## config.mk

```make
export PLATFORM = ihp-sg13g2
export DESIGN_NAME = niosII_system_sysid_read_timer
export DESIGN_NICKNAME = d
export VERILOG_FILES = /design/src/rtl/niosii_system_sysid_checker_pkg.sv /design/src/rtl/niosii_system_sysid_checker_read_timer.sv
export SDC_FILE = /design/constraint.sdc
export NUM_CORES = 1
export LEC_CHECK = 0
export BUFFER_PORTS_ARGS = -buffer_cell sg13g2_buf_2
export CELL_PAD_IN_SITES_DETAIL_PLACEMENT = 1
export CELL_PAD_IN_SITES_GLOBAL_PLACEMENT = 1
export CORE_AREA = 20 20 83 86
export DETAILED_ROUTE_END_ITERATION = 7
export DIE_AREA = 0 0 103 106
export PLACE_DENSITY_LB_ADDON = 0.1
export SYNTH_ARGS = -nofsm -noshare
export SYNTH_HDL_FRONTEND = slang
export SYNTH_SLANG_ARGS = --single-unit
```

## constraint.sdc

```tcl
create_clock -name clock -period 1.1 [get_ports clock]
set_input_delay 0.11 -clock clock [delete_from_list [all_inputs] [get_ports clock]]
set_output_delay 0.11 -clock clock [all_outputs]
set_load 0.02 [all_outputs]
```

## src/rtl/niosii_system_sysid_checker_pkg.sv

```systemverilog
// Shared types and constants for the system-ID checker.
// Holds the FSM encoding, slave word addresses and counter widths.
package niosII_system_sysid_pkg;

    typedef enum logic [2:0] {
        ST_IDLE,
        ST_RD_ID_REQ,
        ST_RD_ID_WAIT,
        ST_RD_TS_REQ,
        ST_RD_TS_WAIT,
        ST_CHECK,
        ST_FINISH
    } state_e;

    localparam logic SYSID_ADDR_ID = 1'b0;
    localparam logic SYSID_ADDR_TS = 1'b1;

    localparam int TMR_W   = 16;
    localparam int RETRY_W = 4;

    function automatic logic is_req(input state_e s);
        return (s == ST_RD_ID_REQ) || (s == ST_RD_TS_REQ);
    endfunction

    function automatic logic is_wait(input state_e s);
        return (s == ST_RD_ID_WAIT) || (s == ST_RD_TS_WAIT);
    endfunction

endpackage

```

## src/rtl/niosii_system_sysid_checker_read_timer.sv

```systemverilog
// Per-word read timeout counter plus the late-response drop flag.
// The counter saturates at the limit so expiry stays asserted.
module niosII_system_sysid_read_timer
    import niosII_system_sysid_pkg::*;
#(
    parameter int unsigned TIMEOUT_CYCLES = 255
) (
    input  logic clock,
    input  logic reset,
    input  logic clr_i,
    input  logic en_i,
    input  logic set_drop_i,
    input  logic rdv_i,
    output logic last_o,
    output logic expired_o,
    output logic drop_o
);

    localparam logic [TMR_W-1:0] LIMIT = TMR_W'(TIMEOUT_CYCLES);

    logic [TMR_W-1:0] cnt_q;
    logic [TMR_W-1:0] cnt_d;
    logic             drop_q;
    logic             drop_d;

    // Next-state for the cycle counter and the discard-next-response flag
    always_comb begin
        cnt_d  = cnt_q;
        drop_d = drop_q;
        if (clr_i) begin
            cnt_d = '0;
        end else if (en_i && (cnt_q != LIMIT)) begin
            cnt_d = cnt_q + TMR_W'(1);
        end
        if (set_drop_i) begin
            drop_d = 1'b1;
        end else if (rdv_i) begin
            drop_d = 1'b0;
        end
    end

    // State registers
    always_ff @(posedge clock or posedge reset) begin
        if (reset) begin
            cnt_q  <= '0;
            drop_q <= 1'b0;
        end else begin
            cnt_q  <= cnt_d;
            drop_q <= drop_d;
        end
    end

    assign last_o    = (cnt_q == (LIMIT - TMR_W'(1)));
    assign expired_o = (cnt_q == LIMIT);
    assign drop_o    = drop_q;

endmodule

```

-- Word level (Yosys, flattened, before mapping)
Cells that the tools add are included.
- bits in registers: 17
- bits of input ports: 6
- output and inout bits: 3
- word-level logic and storage cells: 13
- add/sub/neg operators: 1
- eq/ne operators: 3
- mux-type cells: 4
- reduce and logical (&&, ||, !) cells: 3
- operators with widths (operator ; number):
    == test 16 x 8 -> 1 bit, second input constant ; 2
    two-way mux 16 bit ; 2
    adder 16 x 1 -> 16 bit, second input constant ; 1
    != test 16 x 8 -> 1 bit, second input constant ; 1
    nonzero test 2 bit ; 2
    two-way mux 1 bit ; 2
    logical AND 1 bit ; 1

-- Logic depth before layout (Yosys ltp)
Gate-level depths: netlist (run 1).
- depth in word-level cells: 4
- gate-level depth with buffers: 5
- depth with buffers taken out: 4

-- Worst setup path after synthesis (run 1)
No wires, ideal clock.
- path type: register to output
- start: register cnt_q[9]
- end: output port last_o
- data arrival time: 931 ps
- data required time: 990 ps
- slack: 59 ps
- cell stages (with the launch flop): 5
- buffers on the path: 0
- cells stage by stage: dfrbpq_1 > or4_1 > nor4_2 > nand2_1 > nor2_1
- longest elaborated chain between the ends: 1
- RTL lines (element ; line ; RTL):
    start: declaration ; niosii_system_sysid_checker_read_timer.sv:21 ; logic [TMR_W-1:0] cnt_q;
    start signal: assignment ; niosii_system_sysid_checker_read_timer.sv:48 ; cnt_q <= cnt_d;
    == test 16 x 8 -> 1 bit ; niosii_system_sysid_checker_read_timer.sv:53 ; assign last_o = (cnt_q == (LIMIT - TMR_W'(1)));
    end: declaration ; niosii_system_sysid_checker_read_timer.sv:14 ; output logic last_o,
No other way between the ends.

-- Worst setup path in the final report (run 1)
- start: register cnt_q[11]
- end: output port expired_o
- longest elaborated chain between the ends: 1
- RTL lines (element ; line ; RTL):
    == test 16 x 8 -> 1 bit ; niosii_system_sysid_checker_read_timer.sv:54 ; assign expired_o = (cnt_q == LIMIT);
    end: declaration ; niosii_system_sysid_checker_read_timer.sv:15 ; output logic expired_o,
No other way between the ends.

==> results of run 1 <==
## power breakdown
part / internal (W) / total [W] / switching, W
Clock: 0.0000986 / 0.000246 / 0.000147
Sequential: 0.000837 / 0.000841 / 0.00000393
Combinational: 0.0000141 / 0.0000404 / 0.0000263
Total: 0.000950 / 0.00113 / 0.000178
## per-stage QoR
stage                      util  cell area (um^2)
after floorplan               -              1650
after global placement    0.496              1870
after CTS                 0.520              1960
final                     0.563              2120
after global routing      0.563              2120
after detailed placement  0.496              1870
## flip-flops by register name, summed over array words and instances, names as in the netlist
name    count
cnt_q      16
drop_o      1
## placed cells by master (no fill, tap or decap)
| master | instances |
|---|---|
| xnor2_1 | 6 |
| and3_1 | 1 |
| inv_1 | 11 |
| buf_8 | 1 |
| nor2_2 | 3 |
| dfrbpq_2 | 4 |
| nand4_1 | 4 |
| buf_4 | 1 |
| nand2b_1 | 1 |
| nand2_1 | 4 |
| and2_1 | 1 |
| or4_1 | 2 |
| o21ai_1 | 2 |
| dfrbpq_1 | 13 |
| nor2b_1 | 3 |
| or2_1 | 1 |
| nor3_1 | 7 |
| a21o_1 | 1 |
| nand3_1 | 2 |
| nor4_1 | 1 |
| nor4_2 | 7 |
| a21oi_1 | 5 |
| buf_1 | 25 |
| nor2_1 | 14 |
| buf_2 | 18 |
| nor3_2 | 4 |
| nand2_2 | 1 |
| mux2_1 | 3 |
## kinds of logic (layout without fill, tap and decap cells)
logic type,count (synthesis),count (layout),synth area share
muxes,3,3,0.0330
xor gates and xnor gates,6,6,0.0527
buffers and inverters,12,56,0.0451
DFF,17,17,0.504
AOI/OAI and AO/OA,8,8,0.0462
and+or+nand+nor,56,56,0.319
## final cells by class
cell class                      instances  area (um^2)  share of cell area
Inverter                                8         43.5              0.0205
Clock inverter                          3         16.3             0.00769
Multi-Input combinational cell         73          842               0.396
Timing Repair Buffer                   40          337               0.159
Sequential cell                        17          840               0.395
Clock buffer                            5         45.4              0.0213
## metal layers
metal,GRT usage,share of wire
Metal2,0.120,0.60
Metal3,0.0652,0.39
Metal4,0,0.0056
Metal5,0,0
## repair_timing
action / 4_1_cts / 5_1_grt
pin swaps: 2 / 5
setup endpoints to repair: 6 / 18
hold buffers: 0 / 0
gates resized for setup: 3 / 20
setup buffers: 3 / 6
## synthesized netlist by cell type, drive strengths merged
cell type,count,area (um^2)
dfrbpq,17,833
nor2,17,123
nor3,11,99.8
inv,8,43.5
nor4,8,109
xnor2,6,87.1
a21oi,5,45.4
nand2,5,36.3
buf,4,30.8
nand4,4,43.5
mux2,3,54.4
nor2b,3,27.2
nand3,2,18.1
o21ai,2,18.1
or4,2,29.0
a21o,1,12.7
and2,1,9.07
and3,1,12.7
nand2b,1,9.07
or2,1,9.07
## critical path: stages, from the launching register on
cell      delay (ns)
dfrbpq_2        0.20
or4_1           0.23
nor4_2          0.14
buf_2           0.12
and3_1          0.12
buf_2           0.10
## how the worst min path moves through the flow
stage,start,end,slack (ns)
after floorplan,set_drop_i,drop_o$_DFFE_PP0P_,0.21
after global routing,set_drop_i,drop_o$_DFFE_PP0P_,0.06
after detailed placement,set_drop_i,drop_o$_DFFE_PP0P_,0.27
after CTS,set_drop_i,drop_o$_DFFE_PP0P_,0.08
final,clr_i,cnt_q[4]$_DFFE_PP0P_,0.08
after global placement,set_drop_i,drop_o$_DFFE_PP0P_,0.27
==> metrics.md, run 1 <==
| Metric | Value |
|---|---|
| PnR worst setup slack | `-0.111 ns` |
| Final nets | `151` |
| Pre-antenna DRT Iters | `3` |
| First-pass GRT wire length | `5.30 mm` |
| Tapcells | `0` |
| Share of cells above drive strength 1 | `0.267` |
| Dpl hpwl | `2.55 mm` |
| Status | `complete, but fails checks` |
| Reg2reg start | `cnt_q[5]$_DFFE_PP0P_` |
| Least-Margin Pin Slew | `0.234 ns` |
| Pwr Total | `0.00113 W` |
| Syn. warnings | `1` |
| Tightest Hold Check Type | `in -> reg` |
| DRT Wirelength | `3.40 mm` |
| Tmin final | `1.21 ns` |
| Vias in the first global route | `881` |
| Clock buffer count from CTS | `5` |
| Final Cycle Share | `1.10` |
| Yosys cell types | `22` |
| RR Endpoint | `cnt_q[7]$_DFFE_PP0P_` |
| Max-fanout violation count | `0` |
| Metal4 wire len | `19 um` |
| # rows | `16` |
| Failing checks | `negative setup slack` |
| Post-synthesis register bit count | `17` |
| CP Capture Type | `output pin` |
| WL Metal3 | `1.33 mm` |
| DRT Metal2 WL | `2.05 mm` |
| Pleak | `97.1 nW` |
| Relative slew slack | `0.907` |
| IO buf count | `8` |
| Achievable clock frequency | `826 MHz` |
| GPL Wtd Cong | `0.459` |
| Fill count | `262` |
| Post-synthesis cell area | `0.00165 mm^2` |
| Inst Count DP | `130` |
| Clk Latency, worst-skew pair | `0.19 ns` |
| Largest net degree at the start of global routing | `9` |
| Area grow syn2layout | `28.7%` |
| Arrival time worst endpoint | `1.10 ns` |
| Drt wl/cell | `23.3 um` |
| Core area | `0.00377 mm^2` |
| DRC | `0` |
| I/O pin cnt | `9` |
| Synth Area per Inst | `16.2 um^2` |
| Clk_skew | `0.0127 ns` |
| Reg2Reg Depth | `7` |
| Chip Height | `106 um` |
| Total global routing overflow | `0` |
| Sequential fraction of the synthesis area | `0.504` |
| Worst path required time | `0.99 ns` |
| Setup slack, reg-to-reg | `-0.02 ns` |
| Starting DRT DRC Count | `35` |
| Setup violators final | `4` |
| Worst vdd ir | `0.00738 V` |
| Syn_nets | `108` |
| Worst setup path start | `cnt_q[11]$_DFFE_PP0P_` |
| RSZ-0062 raised after global routing | `true` |
| CTS root buffer | `buf_2` |
| CTS H-tree depth | `2` |
| Crit path capture | `expired_o` |
| CP max FO | `3` |
| Non-filler cells, final | `146` |
| CTS tree | `done` |
| Setup TNS | `-0.245 ns` |
| Mapped Cells | `102` |
| Die ar. | `0.0109 mm^2` |
| DR vias | `840` |
| Antenna violations before repair | `0` |
| Final Hold Fails | `0` |
| Via/cell ratio | `5.75` |
| Max-cap viol count | `0` |
| Die W | `103 um` |
| Pwr dens | `531 mW/mm^2` |
| Clock sinks | `17` |
| Clock-pin slew on the worst setup and hold paths | `0.07 ns` |
| Min-Delay Path Depth | `2` |
| Dpl ws | `-0.00748 ns` |
| Max-slew violation count | `0` |
| CTS max path bufs | `2` |
| Starting Density | `0.438` |
| Startpoint Class | `flop` |
| Kind of critical path | `reg -> out` |
| Post-route ant nets | `0` |
| GRT Resource Usage Total | `0.0443` |
| Hold WS | `0.0784 ns` |
| N_diodes | `0` |
Note: power is estimated with default switching activity, not from simulation.
==> inputs of run 2 (changes only) <==
--- a/config.mk
+++ b/config.mk
@@ -5,7 +5,7 @@
 export SDC_FILE = /design/constraint.sdc
 export NUM_CORES = 1
 export LEC_CHECK = 0
-export BUFFER_PORTS_ARGS = -buffer_cell sg13g2_buf_2
+export BUFFER_PORTS_ARGS = -buffer_cell sg13g2_buf_1
 export CELL_PAD_IN_SITES_DETAIL_PLACEMENT = 1
 export CELL_PAD_IN_SITES_GLOBAL_PLACEMENT = 1
 export CORE_AREA = 20 20 83 86
==> metrics.md, run 2 (same netlist as run 1, synthesis figures left out) <==
| Metric | Value |
|---|---|
| Pleak | `99.3 nW (+2.2%)` |
| Clock buffer count from CTS | `5 (unchanged)` |
| Max-cap viol count | `0 (unchanged)` |
| Final Cycle Share | `1.07 (-0.0267)` |
| GRT busiest layer | `Metal2` |
| Worst hold path startpoint | `set_drop_i` |
| DR vias | `843 (+0.36%)` |
| Worst setup path start | `cnt_q[10]$_DFFE_PP0P_` |
| Worst path required time | `0.99 ns (about the same)` |
| Largest net degree at the start of global routing | `9 (unchanged)` |
| RSZ-0062 raised after global routing | `true` |
| CP Capture Type | `output pin` |
| WL Metal3 | `1.30 mm (-2.1%)` |
| Tightest Hold Check Type | `in -> reg` |
| Most frequent cells in the layout | `31 x buf_1, 15 x nor2_1, 15 x dfrbpq_1, 11 x inv_1` |
| CP max FO | `3 (unchanged)` |
| CTS max path bufs | `2 (unchanged)` |
| Setup violators final | `5 (+1)` |
| Most flop-heavy register | `cnt_q` |
| Final nets | `148 (-2.0%)` |
| N_diodes | `0 (unchanged)` |
| Reg2reg start | `cnt_q[5]$_DFFE_PP0P_` |
| Clock-pin slew on the worst setup and hold paths | `0.06 ns (about the same)` |
| Pwr Total | `0.00113 W (-0.13%)` |
| Max reg flops | `16 (unchanged)` |
| Tmin final | `1.18 ns (-0.0294 ns)` |
| CTS root buffer | `buf_2` |
| Arrival time worst endpoint | `1.07 ns (-0.03 ns)` |
| Tapcells | `0 (unchanged)` |
| Max-slew violation count | `0 (unchanged)` |
| Die W | `103 um (unchanged)` |
| # rows | `16 (unchanged)` |
| Worst vdd ir | `0.00299 V (-60%)` |
| GRT Metal2 Usage | `0.114 (-0.00598)` |
| DRC | `0 (unchanged)` |
| Pre-antenna DRT Iters | `4 (+1)` |
| Achievable clock frequency | `846 MHz (+2.5%)` |
| PnR worst setup slack | `-0.0817 ns (+0.0294 ns)` |
| Final Hold Fails | `0 (unchanged)` |
| I/O pin cnt | `9 (unchanged)` |
| Antenna violations before repair | `0 (unchanged)` |
| Pwr dens | `548 mW/mm^2 (+3.2%)` |
| Dpl hpwl | `2.34 mm (-8.1%)` |
| Drt wl/cell | `22.4 um (-3.7%)` |
| Post-route ant nets | `0 (unchanged)` |
| Relative slew slack | `0.907 (about the same)` |
| Area grow syn2layout | `24.5%` |
| Via/cell ratio | `5.90 (+2.5%)` |
| DRT Metal2 WL | `1.82 mm (-11%)` |
| Clock sinks | `17 (unchanged)` |
| Kind of critical path | `reg -> out` |
| Grt Metal4 use | `0 (unchanged)` |
| Failing checks | `negative setup slack` |
| Startpoint Class | `flop` |
| Chip Height | `106 um (unchanged)` |
| Share of cells above drive strength 1 | `0.175 (-0.0923)` |
| Clk_skew | `0.00265 ns (-0.0100 ns)` |
| Metal3 Usage GRT | `0.0671 (+0.00197)` |
| Die ar. | `0.0109 mm^2 (unchanged)` |
| Hold WS | `0.0675 ns (-0.0109 ns)` |
| Max-fanout violation count | `0 (unchanged)` |
| Least-Margin Pin Slew | `0.233 ns (-0.000409 ns)` |
| IO buf count | `8 (unchanged)` |
| Status | `complete, but fails checks` |
| Metal4 wire len | `79 um (+320%)` |
| Most common cell after layout, fill and taps aside | `buf_1` |
| # hold bufs at CTS | `0 (unchanged)` |
| Clk Latency, worst-skew pair | `0.20 ns (about the same)` |
| Total global routing overflow | `0 (unchanged)` |
| DRT Wirelength | `3.21 mm (-5.7%)` |
| Vias in the first global route | `854 (-3.1%)` |
| Core area | `0.00377 mm^2 (unchanged)` |
| CTS tree | `done` |
| First-pass GRT wire length | `5.03 mm (-5.2%)` |
| Starting Density | `0.438 (unchanged)` |
| Fill count | `266 (+1.5%)` |
| CTS H-tree depth | `2 (unchanged)` |
| Starting DRT DRC Count | `61 (+74%)` |
| GPL Wtd Cong | `0.453 (-1.2%)` |
| GRT Resource Usage Total | `0.0436 (-0.000674)` |
==> run 2: cell types whose count changed in the layout (fill, tap and decap cells not counted), sizes merged <==
cell  before  now
buf       45   42
==> run 2: final cells by class <==
type / instances / area, um^2 / area share
Clock inverter: 3 / 16.3 / 0.00794
Sequential cell: 17 / 836 / 0.407
Multi-Input combinational cell: 73 / 824 / 0.401
Inverter: 8 / 43.5 / 0.0212
Timing Repair Buffer: 37 / 290 / 0.141
Clock buffer: 5 / 45.4 / 0.0221
==> run 2: timing repair <==
item	CTS	global route
setup endpoints to repair	8	15
resized for setup	5	12
pin swaps	5	9
setup buffers	2	3
==> run 2: path summary, 6_finish.rpt <==
check / endpoint / slack, ns / cells past startpoint
hold reg to reg: cnt_q[5]$_DFFE_PP0P_ / 0.30 / 2
max in group asynchronous: cnt_q[4]$_DFFE_PP0P_ / 0.64 / 3
hold / removal: drop_o$_DFFE_PP0P_ / 0.07 / 2
setup / recovery: expired_o / -0.08 / 4
setup reg to reg: cnt_q[8]$_DFFE_PP0P_ / -0.03 / 6
min in group asynchronous: drop_o$_DFFE_PP0P_ / 0.15 / 2
==> run 2: where the power goes <==
part            total, W  internal, W  switching (W)
logic          0.0000375    0.0000118      0.0000257
registers       0.000841     0.000837     0.00000414
clock network   0.000247    0.0000984       0.000149
total            0.00113     0.000948       0.000179
==> run 2: worst max-delay path, stage by stage, from the launching register on <==
cell and delay [ns]:
dfrbpq_1 0.19, or4_1 0.23, nor4_2 0.19, and3_1 0.16, buf_2 0.10
==> run 2: routing by layer <==
metal   up-vias  share of wire
Metal1      445              -
Metal2      377           0.57
Metal3       21           0.41
Metal4        0          0.025
Metal5        -              0
==> run 2: through the flow <==
stage / util / TNS (ns) / std cells / setup WS, ns / cell area (um^2)
floorplan: - / 0 / 102 / 0.0591 / 1650
global placement: 0.493 / 0 / 131 / 0.00167 / 1860
detailed placement: 0.493 / -0.0200 / 131 / -0.0140 / 1860
CTS: 0.517 / -0.441 / 140 / -0.0915 / 1950
global route: 0.545 / -0.994 / 143 / -0.164 / 2060
finish: 0.545 / -0.226 / 143 / -0.0817 / 2060
==> inputs of run 3 (changes only) <==
--- a/config.mk
+++ b/config.mk
@@ -11,7 +11,7 @@
 export CORE_AREA = 20 20 83 86
 export DETAILED_ROUTE_END_ITERATION = 7
 export DIE_AREA = 0 0 103 106
-export PLACE_DENSITY_LB_ADDON = 0.1
+export PLACE_DENSITY = 0.71
 export SYNTH_ARGS = -nofsm -noshare
 export SYNTH_HDL_FRONTEND = slang
 export SYNTH_SLANG_ARGS = --single-unit
==> metrics.md, run 3 (same netlist as run 1, synthesis figures left out) <==
| Metric | Value |
|---|---|
| Tmin final | `1.23 ns (+0.0477 ns)` |
| Worst path required time | `0.99 ns (about the same)` |
| PnR worst setup slack | `-0.129 ns (-0.0477 ns)` |
| Most flop-heavy register | `cnt_q` |
| Switching Power | `0.000184 W (+2.9%)` |
| Max-cap viol count | `0 (unchanged)` |
| Register area | `836 um^2 (unchanged)` |
| Max-fanout violation count | `0 (unchanged)` |
| Vias in the first global route | `935 (+9.5%)` |
| Clk Latency, worst-skew pair | `0.20 ns (about the same)` |
| Area of the multi-input gates | `826 um^2 (+0.22%)` |
| Final Cycle Share | `1.12 (+0.0433)` |
| Tightest Hold Check Type | `in -> reg` |
| Final Hold Fails | `0 (unchanged)` |
| GPL Wtd Cong | `0.503 (+11%)` |
| Dpl hpwl | `2.50 mm (+6.7%)` |
| Post-route ant nets | `0 (unchanged)` |
| Pwr dens | `531 mW/mm^2 (-3.1%)` |
| Core area | `0.00377 mm^2 (unchanged)` |
| Kind of critical path | `reg -> out` |
| Status | `complete, but fails checks` |
| Pleak | `93.5 nW (-5.8%)` |
| # hold bufs at CTS | `0 (unchanged)` |
| Setup TNS | `-0.463 ns (-0.237 ns)` |
| GRT Resource Usage Total | `0.0507 (+0.00703)` |
| Chip Height | `106 um (unchanged)` |
| Final nets | `158 (+6.8%)` |
| CTS tree | `done` |
| Clk pwr share | `0.221 (+0.002)` |
| Failing checks | `negative setup slack` |
| CTS max path bufs | `2 (unchanged)` |
| DRT Wirelength | `3.71 mm (+16%)` |
| Pre-antenna DRT Iters | `4 (unchanged)` |
| Hold WS | `0.0675 ns (+0.0000193 ns)` |
| Drt wl/cell | `24.3 um (+8.2%)` |
| Starting Density | `0.438 (unchanged)` |
| CP max FO | `3 (unchanged)` |
| Antenna violations before repair | `0 (unchanged)` |
| Combinational share of power | `0.036 (+0.003)` |
| Largest net degree at the start of global routing | `9 (unchanged)` |
| Startpoint Class | `flop` |
| Sequential Power Share | `0.743 (-0.004)` |
| WL Metal3 | `1.35 mm (+3.9%)` |
| Max-slew violation count | `0 (unchanged)` |
| Die ar. | `0.0109 mm^2 (unchanged)` |
| Metal4 wire len | `57 um (-28%)` |
| RSZ-0062 raised after global routing | `true` |
| Clk_skew | `0.00346 ns (+0.000807 ns)` |
| CP Capture Type | `output pin` |
| Setup violators final | `6 (+1)` |
| DRC | `0 (unchanged)` |
| Achievable clock frequency | `813 MHz (-3.9%)` |
| First-pass GRT wire length | `5.85 mm (+16%)` |
| Least-Margin Pin Slew | `0.235 ns (+0.00156 ns)` |
| DRT Metal2 WL | `2.30 mm (+26%)` |
| Total global routing overflow | `0 (unchanged)` |
| Arrival time worst endpoint | `1.12 ns (+0.05 ns)` |
| Max reg flops | `16 (unchanged)` |
| Clock buffer count from CTS | `5 (unchanged)` |
| Most common cell after layout, fill and taps aside | `buf_1` |
| Reg2Reg Depth | `8 (+2)` |
| Via/cell ratio | `5.86 (-0.66%)` |
| IO buf count | `8 (unchanged)` |
| CTS H-tree depth | `2 (unchanged)` |
| Worst vdd ir | `0.00307 V (+2.6%)` |
| Share of cells above drive strength 1 | `0.157 (-0.0180)` |
| Relative slew slack | `0.906 (about the same)` |
| Clock-pin slew on the worst setup and hold paths | `0.06 ns (about the same)` |
| Fill count | `273 (+2.6%)` |
| DR vias | `896 (+6.3%)` |
| Int Power | `0.000948 W (about the same)` |
| Starting DRT DRC Count | `81 (+33%)` |
| # rows | `16 (unchanged)` |
| Switching share of power | `0.162 (+0.00375)` |
| Tapcells | `0 (unchanged)` |
| Min-Delay Path Depth | `2 (unchanged)` |
| N_diodes | `0 (unchanged)` |
| Die W | `103 um (unchanged)` |
| CTS root buffer | `buf_2` |
| Most frequent cells in the layout | `42 x buf_1, 16 x nor2_1, 15 x dfrbpq_1, 11 x inv_1` |
| Area grow syn2layout | `29.1%` |
| I/O pin cnt | `9 (unchanged)` |
| Clock sinks | `17 (unchanged)` |
[run 3: cell count changes in the layout (fill, tap and decap cells not counted), sizes merged]
| cell | delta |
|---|---|
| buf | +10 |
[run 3: metrics by stage]
stage | utilization | total power [W] | cells | setup WS (ns) | cell area, um^2
after floorplan | - | 0.000875 | 102 | 0.0591 | 1650
after global placement | 0.493 | 0.000891 | 131 | -0.0240 | 1860
after detailed placement | 0.493 | 0.000894 | 131 | -0.0550 | 1860
after CTS | 0.553 | 0.00113 | 150 | -0.0842 | 2090
after global routing | 0.565 | 0.00116 | 153 | -0.224 | 2130
final | 0.565 | 0.00113 | 153 | -0.129 | 2130
[run 3: timing repair]
item | CTS | global route
cloned | 0 | 0
endpoints found under the setup margin | 7 | 17
setup buffers | 11 | 6
pin swaps | 5 | 8
gates resized for setup | 13 | 5
[run 3: power groups by stage]
| stage | clock network, W | registers, W | logic, W |
|---|---|---|---|
| 6_report | 0.000250 | 0.000841 | 0.0000405 |
| 5_1_grt | 0.000279 | 0.000840 | 0.0000456 |
| 4_1_cts | 0.000253 | 0.000840 | 0.0000408 |
| 3_5_place_dp | 0 | 0.000854 | 0.0000395 |
| 3_3_place_gp | 0 | 0.000854 | 0.0000368 |
| 2_1_floorplan | 0 | 0.000856 | 0.0000186 |
[run 3: routing by layer]
layer | part of all wire | global-route usage | vias up
Metal2 | 0.62 | 0.150 | 420
Metal3 | 0.36 | 0.0658 | 12
Metal5 | 0 | 0 | -
Metal4 | 0.015 | 0 | 0
Metal1 | - | - | 464
[run 3: worst max-delay path, stage by stage, from the launching register on]
cell      delay (ns)
dfrbpq_1        0.19
or4_1           0.23
nor4_2          0.22
nand2_2         0.11
nor2_2          0.06
buf_2           0.11
[run 3: final timing paths]
kind                                        from                     to  slack, ns
setup / recovery           cnt_q[14]$_DFFE_PP0P_                 last_o      -0.13
hold / removal                        set_drop_i     drop_o$_DFFE_PP0P_       0.07
setup reg to reg           cnt_q[14]$_DFFE_PP0P_   cnt_q[0]$_DFFE_PP0P_      -0.11
hold reg to reg             cnt_q[5]$_DFFE_PP0P_   cnt_q[5]$_DFFE_PP0P_       0.32
max in group asynchronous                  reset  cnt_q[11]$_DFFE_PP0P_       0.68
min in group asynchronous                  reset   cnt_q[0]$_DFFE_PP0P_       0.12
[run 3: layout make-up]
class,instances,area share
inverter,8,0.0204
timing repair buffer,47,0.171
sequential,17,0.392
clock buffer,5,0.0213
clock inverter,3,0.00766
multi-input combinational,73,0.387
